==> src/rtl/gardner_ted_v2_if.sv <==
// Sample/strobe inputs and error/raw outputs of the Gardner timing-error detector.
`timescale 1ns/1ps
interface gardner_ted_v2_if #(
  parameter int WI = 16,
  parameter int WO = 18
);
  logic signed [WI-1:0] i_in;
  logic signed [WI-1:0] q_in;
  logic                 iq_val;
  logic                 sym_valid_i;
  logic                 q_en_i;
  logic                 flush_i;
  logic signed [WO-1:0] e_out_o;
  logic                 e_valid_o;
  logic                 e_sat_o;
  logic                 ready_o;
  logic [WI-1:0]        i_raw_delay_o;
  logic [WI-1:0]        q_raw_delay_o;

  modport master (
    output i_in, q_in, iq_val, sym_valid_i, q_en_i, flush_i,
    input  e_out_o, e_valid_o, e_sat_o, ready_o, i_raw_delay_o, q_raw_delay_o
  );

  modport slave (
    input  i_in, q_in, iq_val, sym_valid_i, q_en_i, flush_i,
    output e_out_o, e_valid_o, e_sat_o, ready_o, i_raw_delay_o, q_raw_delay_o
  );
endinterface

==> src/rtl/gardner_ted_v2.sv <==
// Gardner timing-error detector: Ih*(Ic-Ip) [+ Qh*(Qc-Qp)], shifted, saturated,
// sampled on symbol strobes and delivered through a PIPE_LAT-deep pipeline.
`timescale 1ns/1ps
module gardner_ted_v2 #(
  parameter int OSF      = 20,
  parameter int WI       = 16,
  parameter int WO       = 18,
  parameter int SHIFT_R  = 16,
  parameter int PIPE_LAT = 4,
  parameter int RAW_DLY  = 20
) (
  input  logic             clk,
  input  logic             reset_n,
  gardner_ted_v2_if.slave  bus
);

  localparam int D  = (OSF > RAW_DLY + PIPE_LAT + 1) ? OSF : RAW_DLY + PIPE_LAT + 1;
  localparam int PW = 2 * WI + 2;
  localparam int CW = $clog2(OSF + 1);
  localparam logic signed [PW-1:0] EMAX = {{(PW-WO+1){1'b0}}, {(WO-1){1'b1}}};
  localparam logic signed [PW-1:0] EMIN = ~EMAX;

  logic signed [WI-1:0] line_i [D];
  logic signed [WI-1:0] line_q [D];
  logic [CW-1:0]        fill_cnt;
  logic                 ready;

  logic signed [WO-1:0] pipe_e   [PIPE_LAT];
  logic                 pipe_sat [PIPE_LAT];
  logic                 pipe_vld [PIPE_LAT];

  logic signed [WI:0]   diff_i;
  logic signed [WI:0]   diff_q;
  logic signed [PW-1:0] prod_i;
  logic signed [PW-1:0] prod_q;
  logic signed [PW-1:0] prod_sum;
  logic signed [PW-1:0] prod_shr;
  logic signed [WO-1:0] err_val;
  logic                 err_clip;
  logic                 take;

  assign ready = (fill_cnt == CW'(OSF));
  assign take  = bus.sym_valid_i & bus.iq_val & ready;

  // Full-precision error: operands are sign-extended to PW bits so neither arm can overflow.
  always_comb begin
    diff_i   = {bus.i_in[WI-1], bus.i_in} - {line_i[OSF-1][WI-1], line_i[OSF-1]};
    diff_q   = {bus.q_in[WI-1], bus.q_in} - {line_q[OSF-1][WI-1], line_q[OSF-1]};
    prod_i   = PW'(line_i[OSF/2-1]) * PW'(diff_i);
    prod_q   = bus.q_en_i ? PW'(line_q[OSF/2-1]) * PW'(diff_q) : '0;
    prod_sum = prod_i + prod_q;
    prod_shr = prod_sum >>> SHIFT_R;
    err_clip = 1'b0;
    err_val  = prod_shr[WO-1:0];
    if (prod_shr > EMAX) begin
      err_val  = EMAX[WO-1:0];
      err_clip = 1'b1;
    end else if (prod_shr < EMIN) begin
      err_val  = EMIN[WO-1:0];
      err_clip = 1'b1;
    end
  end

  always_ff @(posedge clk or negedge reset_n) begin
    if (!reset_n) begin
      for (int k = 0; k < D; k++) begin
        line_i[k] <= '0;
        line_q[k] <= '0;
      end
      fill_cnt <= '0;
    end else if (bus.flush_i) begin
      for (int k = 0; k < D; k++) begin
        line_i[k] <= '0;
        line_q[k] <= '0;
      end
      fill_cnt <= '0;
    end else if (bus.iq_val) begin
      line_i[0] <= bus.i_in;
      line_q[0] <= bus.q_in;
      for (int k = 1; k < D; k++) begin
        line_i[k] <= line_i[k-1];
        line_q[k] <= line_q[k-1];
      end
      if (!ready) fill_cnt <= fill_cnt + CW'(1);
    end
  end

  // Data stages load only behind a valid, so the last stage holds the newest error between strobes.
  always_ff @(posedge clk or negedge reset_n) begin
    if (!reset_n) begin
      for (int k = 0; k < PIPE_LAT; k++) begin
        pipe_e[k]   <= '0;
        pipe_sat[k] <= 1'b0;
        pipe_vld[k] <= 1'b0;
      end
    end else if (bus.flush_i) begin
      for (int k = 0; k < PIPE_LAT; k++) pipe_vld[k] <= 1'b0;
    end else begin
      pipe_vld[0] <= take;
      if (take) begin
        pipe_e[0]   <= err_val;
        pipe_sat[0] <= err_clip;
      end
      for (int k = 1; k < PIPE_LAT; k++) begin
        pipe_vld[k] <= pipe_vld[k-1];
        if (pipe_vld[k-1]) begin
          pipe_e[k]   <= pipe_e[k-1];
          pipe_sat[k] <= pipe_sat[k-1];
        end
      end
    end
  end

  assign bus.e_out_o       = pipe_e[PIPE_LAT-1];
  assign bus.e_sat_o       = pipe_sat[PIPE_LAT-1];
  assign bus.e_valid_o     = pipe_vld[PIPE_LAT-1];
  assign bus.ready_o       = ready;
  assign bus.i_raw_delay_o = line_i[RAW_DLY+PIPE_LAT];
  assign bus.q_raw_delay_o = line_q[RAW_DLY+PIPE_LAT];

endmodule

==> src/flat_wrapper.sv <==
// flat-port wrapper written by rule: the top's interface ports become plain ports
module gardner_ted_v2_flat 
#(
  parameter int OSF      = 20,
  parameter int WI       = 16,
  parameter int WO       = 18,
  parameter int SHIFT_R  = 16,
  parameter int PIPE_LAT = 4,
  parameter int RAW_DLY  = 20
)
  (clk, reset_n, bus_i_in, bus_q_in, bus_iq_val, bus_sym_valid_i, bus_q_en_i, bus_flush_i, bus_e_out_o, bus_e_valid_o, bus_e_sat_o, bus_ready_o, bus_i_raw_delay_o, bus_q_raw_delay_o);
  gardner_ted_v2_if #(.WI(WI), .WO(WO)) bus_i ();
  input  logic clk;
  input  logic reset_n;
  input wire logic [$bits(bus_i.i_in)-1:0] bus_i_in;
  input wire logic [$bits(bus_i.q_in)-1:0] bus_q_in;
  input wire logic [$bits(bus_i.iq_val)-1:0] bus_iq_val;
  input wire logic [$bits(bus_i.sym_valid_i)-1:0] bus_sym_valid_i;
  input wire logic [$bits(bus_i.q_en_i)-1:0] bus_q_en_i;
  input wire logic [$bits(bus_i.flush_i)-1:0] bus_flush_i;
  output wire logic [$bits(bus_i.e_out_o)-1:0] bus_e_out_o;
  output wire logic [$bits(bus_i.e_valid_o)-1:0] bus_e_valid_o;
  output wire logic [$bits(bus_i.e_sat_o)-1:0] bus_e_sat_o;
  output wire logic [$bits(bus_i.ready_o)-1:0] bus_ready_o;
  output wire logic [$bits(bus_i.i_raw_delay_o)-1:0] bus_i_raw_delay_o;
  output wire logic [$bits(bus_i.q_raw_delay_o)-1:0] bus_q_raw_delay_o;
  assign bus_i.i_in = bus_i_in;
  assign bus_i.q_in = bus_q_in;
  assign bus_i.iq_val = bus_iq_val;
  assign bus_i.sym_valid_i = bus_sym_valid_i;
  assign bus_i.q_en_i = bus_q_en_i;
  assign bus_i.flush_i = bus_flush_i;
  assign bus_e_out_o = bus_i.e_out_o;
  assign bus_e_valid_o = bus_i.e_valid_o;
  assign bus_e_sat_o = bus_i.e_sat_o;
  assign bus_ready_o = bus_i.ready_o;
  assign bus_i_raw_delay_o = bus_i.i_raw_delay_o;
  assign bus_q_raw_delay_o = bus_i.q_raw_delay_o;
  gardner_ted_v2 #(.OSF(OSF), .WI(WI), .WO(WO), .SHIFT_R(SHIFT_R), .PIPE_LAT(PIPE_LAT), .RAW_DLY(RAW_DLY)) u_core (.clk(clk), .reset_n(reset_n), .bus(bus_i));
endmodule
==> config.mk <==
export PLATFORM = ihp-sg13g2
export DESIGN_NAME = gardner_ted_v2_flat
export DESIGN_NICKNAME = d
export VERILOG_FILES = /design/src/rtl/gardner_ted_v2_if.sv /design/src/rtl/gardner_ted_v2.sv /design/src/flat_wrapper.sv
export SDC_FILE = /design/constraint.sdc
export NUM_CORES = 2
export LEC_CHECK = 0
export ABC_AREA = 1
export CORE_AREA = 25 25 455 458
export DETAILED_ROUTE_END_ITERATION = 8
export DIE_AREA = 0 0 480 483
export DONT_BUFFER_PORTS = 1
export GPL_TIMING_DRIVEN = 0
export PLACE_DENSITY_LB_ADDON = 0.2
export SETUP_SLACK_MARGIN = 0.1
export SLEW_MARGIN = 5
export SYNTH_ARGS = -nofsm -noshare
export SYNTH_HDL_FRONTEND = slang
export SYNTH_SLANG_ARGS = --single-unit
==> constraint.sdc <==
create_clock -name clk -period 13.7 [get_ports clk]
set_input_delay 1.37 -clock clk [delete_from_list [all_inputs] [get_ports clk]]
set_output_delay 1.37 -clock clk [all_outputs]
set_load 0.005 [all_outputs]
## After elaboration in Yosys (flattened, before gate mapping)

Cells that the tools add are included.

- Bits in registers: 885
- Input port bits: 38
- Output and inout bits: 53
- Word-level logic and storage cells: 95

- $add $sub $neg: 4
- $mul: 2
- $lt $le $gt $ge: 2
- Equality and inequality tests: 2
- Mux-type cells: 13
- Bitwise gates (word level): 3
- Reduce and logical (&&, ||, !) cells: 6

Operator list:

| operator | number |
|---|---|
| two-way mux 400 bit | 4 |
| multiplier 16 x 17 -> 33 bit | 2 |
| two-way mux 18 bit | 2 |
| adder 33 x 34 -> 34 bit | 1 |
| two-way mux 34 bit | 1 |
| subtractor 16 x 16 -> 17 bit | 2 |
| greater-than comparator 18 bit, second input constant | 1 |
| less-than comparator 18 bit, second input constant | 1 |
| two-way mux 5 bit | 3 |
| AND reduction 2 bit | 5 |
| adder 5 x 1 -> 5 bit, second input constant | 1 |
| == test 5 bit, second input constant | 1 |
| two-way mux 4 bit | 1 |
| AND 1 bit | 2 |
| two-way mux 1 bit | 2 |
| != test 2 bit, second input constant | 1 |
| nonzero test 2 bit | 1 |
| inverter 1 bit | 1 |

## Logic depth before layout (Yosys ltp)

- Depth after elaboration: 7
- Gate-level depth with buffers: 96

## Worst setup path before layout

Ideal clock, no wire load.

- Path type: input to register
- Start: input port bus_q_in[1]
- End: register u_core.pipe_e[70] in the netlist's numbering
- Library setup time: 0.121 ns
- Arrival time: 7.039 ns
- Path slack: 6.539 ns
- Stages: 80
- Path buffers: 13
- Cell sequence: inv_4 > nor2_2 > inv_1 > o21ai_1 > nand2_2 > nand2_2 > nand3_1 > nand2_2 > nand3_1 > buf_2 > nand2_2 > nand3_1 > buf_4 > nand2_2 > nand3_1 > buf_4 > nand2_2 > nand3_1 > [... 44 more ...] > buf_4 > nand3_1 > nand2_2 > nand2_2 > nand3_1 > buf_4 > nand3b_1 > buf_4 > nand2_1 > nand2_1 > nand2_2 > nor2_2 > nor2_2 > nand2_2 > nand2_1 > nand2_2 > nand2_2 > a21oi_2

- Cells in the longest elaborated chain, start to end: 7
- Elaborated cells between the ends (all ways): 8
- Classes of those cells: add/sub (2); mul (1); order compare (2); mux (3)

Ends and longest elaborated chain:

| item | line | source |
|---|---|---|
| start, declared | flat_wrapper.sv:16 | `input wire logic [$bits(bus_i.q_in)-1:0] bus_q_in;` |
| subtractor 16 x 16 -> 17 bit (*) | gardner_ted_v2.sv:48 | `diff_q = {bus.q_in[WI-1], bus.q_in} - {line_q[OSF-1][WI-1], line_q[OSF-1]};` |
| multiplier 16 x 17 -> 33 bit (*) | gardner_ted_v2.sv:50 | `prod_q = bus.q_en_i ? PW'(line_q[OSF/2-1]) * PW'(diff_q) : '0;` |
| two-way mux 34 bit (*) | gardner_ted_v2.sv:50 |  |
| adder 33 x 34 -> 34 bit (*) | gardner_ted_v2.sv:51 | `prod_sum = prod_i + prod_q;` |
| less-than comparator 18 bit | gardner_ted_v2.sv:58 | `end else if (prod_shr < EMIN) begin` |
| two-way mux 18 bit | gardner_ted_v2.sv:58 |  |
| two-way mux 18 bit (*) | gardner_ted_v2.sv:55 | `if (prod_shr > EMAX) begin` |
| end signal, assigned by index | gardner_ted_v2.sv:107 | `pipe_e[k] <= pipe_e[k-1];` |
| end, declared | gardner_ted_v2.sv:28 | `logic signed [WO-1:0] pipe_e [PIPE_LAT];` |

Mark *: on every way between the ends. The rest lies on a longest branch, timed or not.
A chain may end at the register's enable or synchronous reset.

## Worst setup path in the final report

- Start: input port bus_q_in[0]
- End: register u_core.pipe_e[70] in the netlist's numbering

The elaborated chain is that of the path after synthesis.

==> metrics.md <==
| Metric | Value |
|---|---|
| # H-tree levels | `4` |
| Fillers | `roughly 9000` |
| Seq cells post-synth | `just under 900` |
| Num CTS Buffers | `127` |
| Most common cell after layout, fill and taps aside | `nand2_1` |
| Skew-Pair Late Insertion Delay | `around 0.37 ns` |
| Max cap viols | `0` |
| Initial Util | `just over 60%` |
| Most Frequent Cell on Critical Path | `nand2_2` |
| Crit Path Class | `primary input to register` |
| Port Buffers | `0` |
| Max incr delay on CP | `a little over 0.3 ns` |
| # DRC | `0` |
| Final Total Pwr | `between 5 and 6 mW` |
| Worst hold path class | `register to register` |
| Postcts setup bufs | `0` |
| Fin crit period | `~8.5 ns` |
| CTS Buffer Depth | `3` |
| Leak pwr | `4540 nW` |
| VDD IR max | `approximately 3.7 mV` |
| Global router's overall resource usage | `between 10% and 20%` |
| Share of cells above drive strength 1 | `under 10%` |
| Routed WL | `241 mm` |
| Worst endpoint required time | `13.93 ns` |
| Sequential area share after synthesis | `a little under two fifths` |
| Status | `complete, but fails checks` |
| CP Launch Type | `primary input` |
| Inserted Diodes | `0` |
| Post-synth cell types | `39` |
| Post-Syn Nets | `8672` |
| Dpl hpwl | `between 150 and 200 mm` |
| First-pass GRT wire length | `around 360 mm` |
| Pwr/cell area | `around 47 mW/mm²` |
| Placed cell count | `8938` |
| Crit path DAT | `between 8 and 9 ns` |
| Hold_buf cts | `0` |
| Post-Syn Area | `roughly 0.11 mm²` |
| Wirelength per Cell | `roughly 26 µm` |
| Max-fanout violation count | `1` |
| DR iter-0 viols | `around 3600` |
| Clk slew on worst S/H paths | `~0.020 ns` |
| Core area | `approximately 0.18 mm²` |
| Via count | `~57000` |
| Post-CTS sizing | `0` |
| Tap cells | `0` |
| Initial antenna violation count | `2` |
| Violated checks | `max-fanout violations` |
| Max FO, Critical Path | `8` |
| # nets final | `approximately 9000` |
| CP Capture Type | `register` |
| FMAX | `around 0.12 GHz` |
| CTS tree | `done` |
| Area grow syn2layout | `8.12%` |
| CP max-delay cell | `nand3_1` |
| Vias in the first global route | `~54000` |
| Placer Congestion | `0.512` |
| Most frequent cells in the layout | `nand2_1, inv_1, dfrbpq_1` |
| # clock sinks | `a little under 900` |
| Largest net degree at the start of global routing | `roughly 450` |
| GR Overflow Total | `0` |
| Die width | `480 µm` |
| CTS Root Cell | `buf_16` |
| Worst Tran Pin Value | `0.488 ns` |
| Pre-CTS WS | `roughly 4.9 ns` |
| Die height | `around 480 µm` |
| Fin. Hold Viols | `0` |
| Setup TNS | `0 ns` |
| Register Area | `about 0.043 mm²` |
| Die area | `around 0.23 mm²` |
| Slew HR | `80.5%` |
| Yosys warnings | `1` |
| Avg Vias per Cell | `just over 6` |
| Antenna Nets Post-Route | `0` |
| Final WS setup | `5.20 ns` |
| Setup violators final | `0` |
| DR pass1 iterations | `7` |
| Io pins | `about 90` |
| Core Rows | `around 110` |
| Post-Layout Cell Count | `around 9000` |
| Fin Clk Skew | `between 0.02 and 0.03 ns` |
| Area occupied by multi-input gates | `~0.06 mm²` |
| RSZ-0062 raised after global routing | `false` |
| Syn_area_per_cell | `about 13 µm²` |
| Post-route clock period utilization | `62.1%` |
| Post-synthesis cell count | `between 8000 and 9000` |
| Final Max Slew Viols | `0` |
cells by family after synthesis:
family	share of synthesized area, %
simple gates	27.3
buf+inv	9.93
compound gates	12.1
xor+xnor	12.3
flops	37.7
mux	0.589
other cells	0.00637
critical path: cells and delay by family:
kind	cells	cell delay (ns)
and+or+nand+nor	48	3.74
buffers and inverters	16	1.71
xor gates and xnor gates	9	1.52
AOI/OAI and AO/OA	3	0.39
metrics by stage:
stage	hold WS, ns	instance area [µm²]	util, %
detailed placement	0.276	116000	62.9
CTS	0.185	122000	66.0
finish	0.270	123000	66.7
global placement	0.271	114000	61.7
global route	0.207	123000	66.7
floorplan	0.266	114000	-
report_power, final:
part	internal, mW	switching, mW
sequential	3.48	0.00448
combinational	0.0544	0.167
clock	1.37	0.733
cell type report:
class / count / share of cell area, %
buffer: 609 / 4.64
timing repair buffer: 461 / 2.74
sequential: 877 / 34.9
inverter: 999 / 4.55
tie: 1 / 0.00589
clock buffer: 130 / 4.77
multi-input combinational: 6148 / 48.5
flip-flops by register name (all words and copies together) (netlist names):
register / count
u_core.line_i: 384
u_core.line_q: 384
u_core.pipe_e: 51
u_core.bus.e_out_o: 17
u_core.bus.i_raw_delay_o: 16
u_core.bus.q_raw_delay_o: 16
u_core.fill_cnt: 5
u_core.pipe_vld: 3
u_core.bus.e_valid_o: 1
cell usage after synthesis:
master | instances | area [µm²]
buf_2 | 99 | 898
xor2_1 | 579 | 8400
buf_16 | 3 | 136
tielo | 1 | 7.26
inv_1 | 955 | 5200
or3_1 | 2 | 25.4
nand2b_2 | 15 | 218
nor2b_1 | 108 | 980
a22oi_1 | 19 | 206
nand3b_1 | 38 | 483
buf_1 | 416 | 3020
dfrbpq_1 | 877 | 43000
inv_16 | 1 | 34.5
inv_2 | 29 | 210
dlygate4sd2_1 | 1 | 14.5
nor2_2 | 44 | 479
a21o_1 | 304 | 3860
buf_4 | 52 | 755
nand3_1 | 664 | 6020
nor3_2 | 1 | 16.3
inv_8 | 1 | 18.1
nand4_1 | 8 | 87.1
a21oi_1 | 274 | 2490
and2_1 | 210 | 1910
a221oi_1 | 2 | 29.0
nand2_1 | 1375 | 9980
mux2_1 | 37 | 671
buf_8 | 38 | 896
xnor2_1 | 388 | 5630
o21ai_1 | 776 | 7040
or2_1 | 9 | 81.6
nor2_1 | 702 | 5090
nor3_1 | 161 | 1460
inv_4 | 13 | 142
nor2b_2 | 9 | 114
nand2_2 | 287 | 3120
nand2b_1 | 119 | 1080
a21oi_2 | 15 | 218
and3_1 | 2 | 25.4
metal layers:
| metal | up-vias | wire [µm] | GRT usage (%) |
|---|---|---|---|
| Metal5 | - | 656 | 0.0671 |
| Metal4 | 32 | 13700 | 0.578 |
| Metal3 | 1834 | 107000 | 20.6 |
| Metal2 | 25800 | 119000 | 30.2 |
| Metal1 | 29000 | - | - |
path summary, 6_finish.rpt:
| path | endpoint | depth (start not counted) | slack (ns) | from |
|---|---|---|---|---|
| worst max-delay path | u_core.pipe_e[70] | 76 | 5.20 | bus_q_in[0] |
| worst min register to register | u_core.line_i[191] | 2 | 0.27 | u_core.line_i[207] |
| worst min-delay path | u_core.line_i[191] | 2 | 0.27 | u_core.line_i[207] |
| max in group asynchronous | u_core.line_q[335] | 11 | 9.99 | reset_n |
| min in group asynchronous | u_core.line_q[381] | 2 | 1.46 | reset_n |
| worst max register to register | u_core.pipe_e[70] | 77 | 5.93 | u_core.line_q[80] |
No activity file was read; power rests on OpenSTA's default activity.
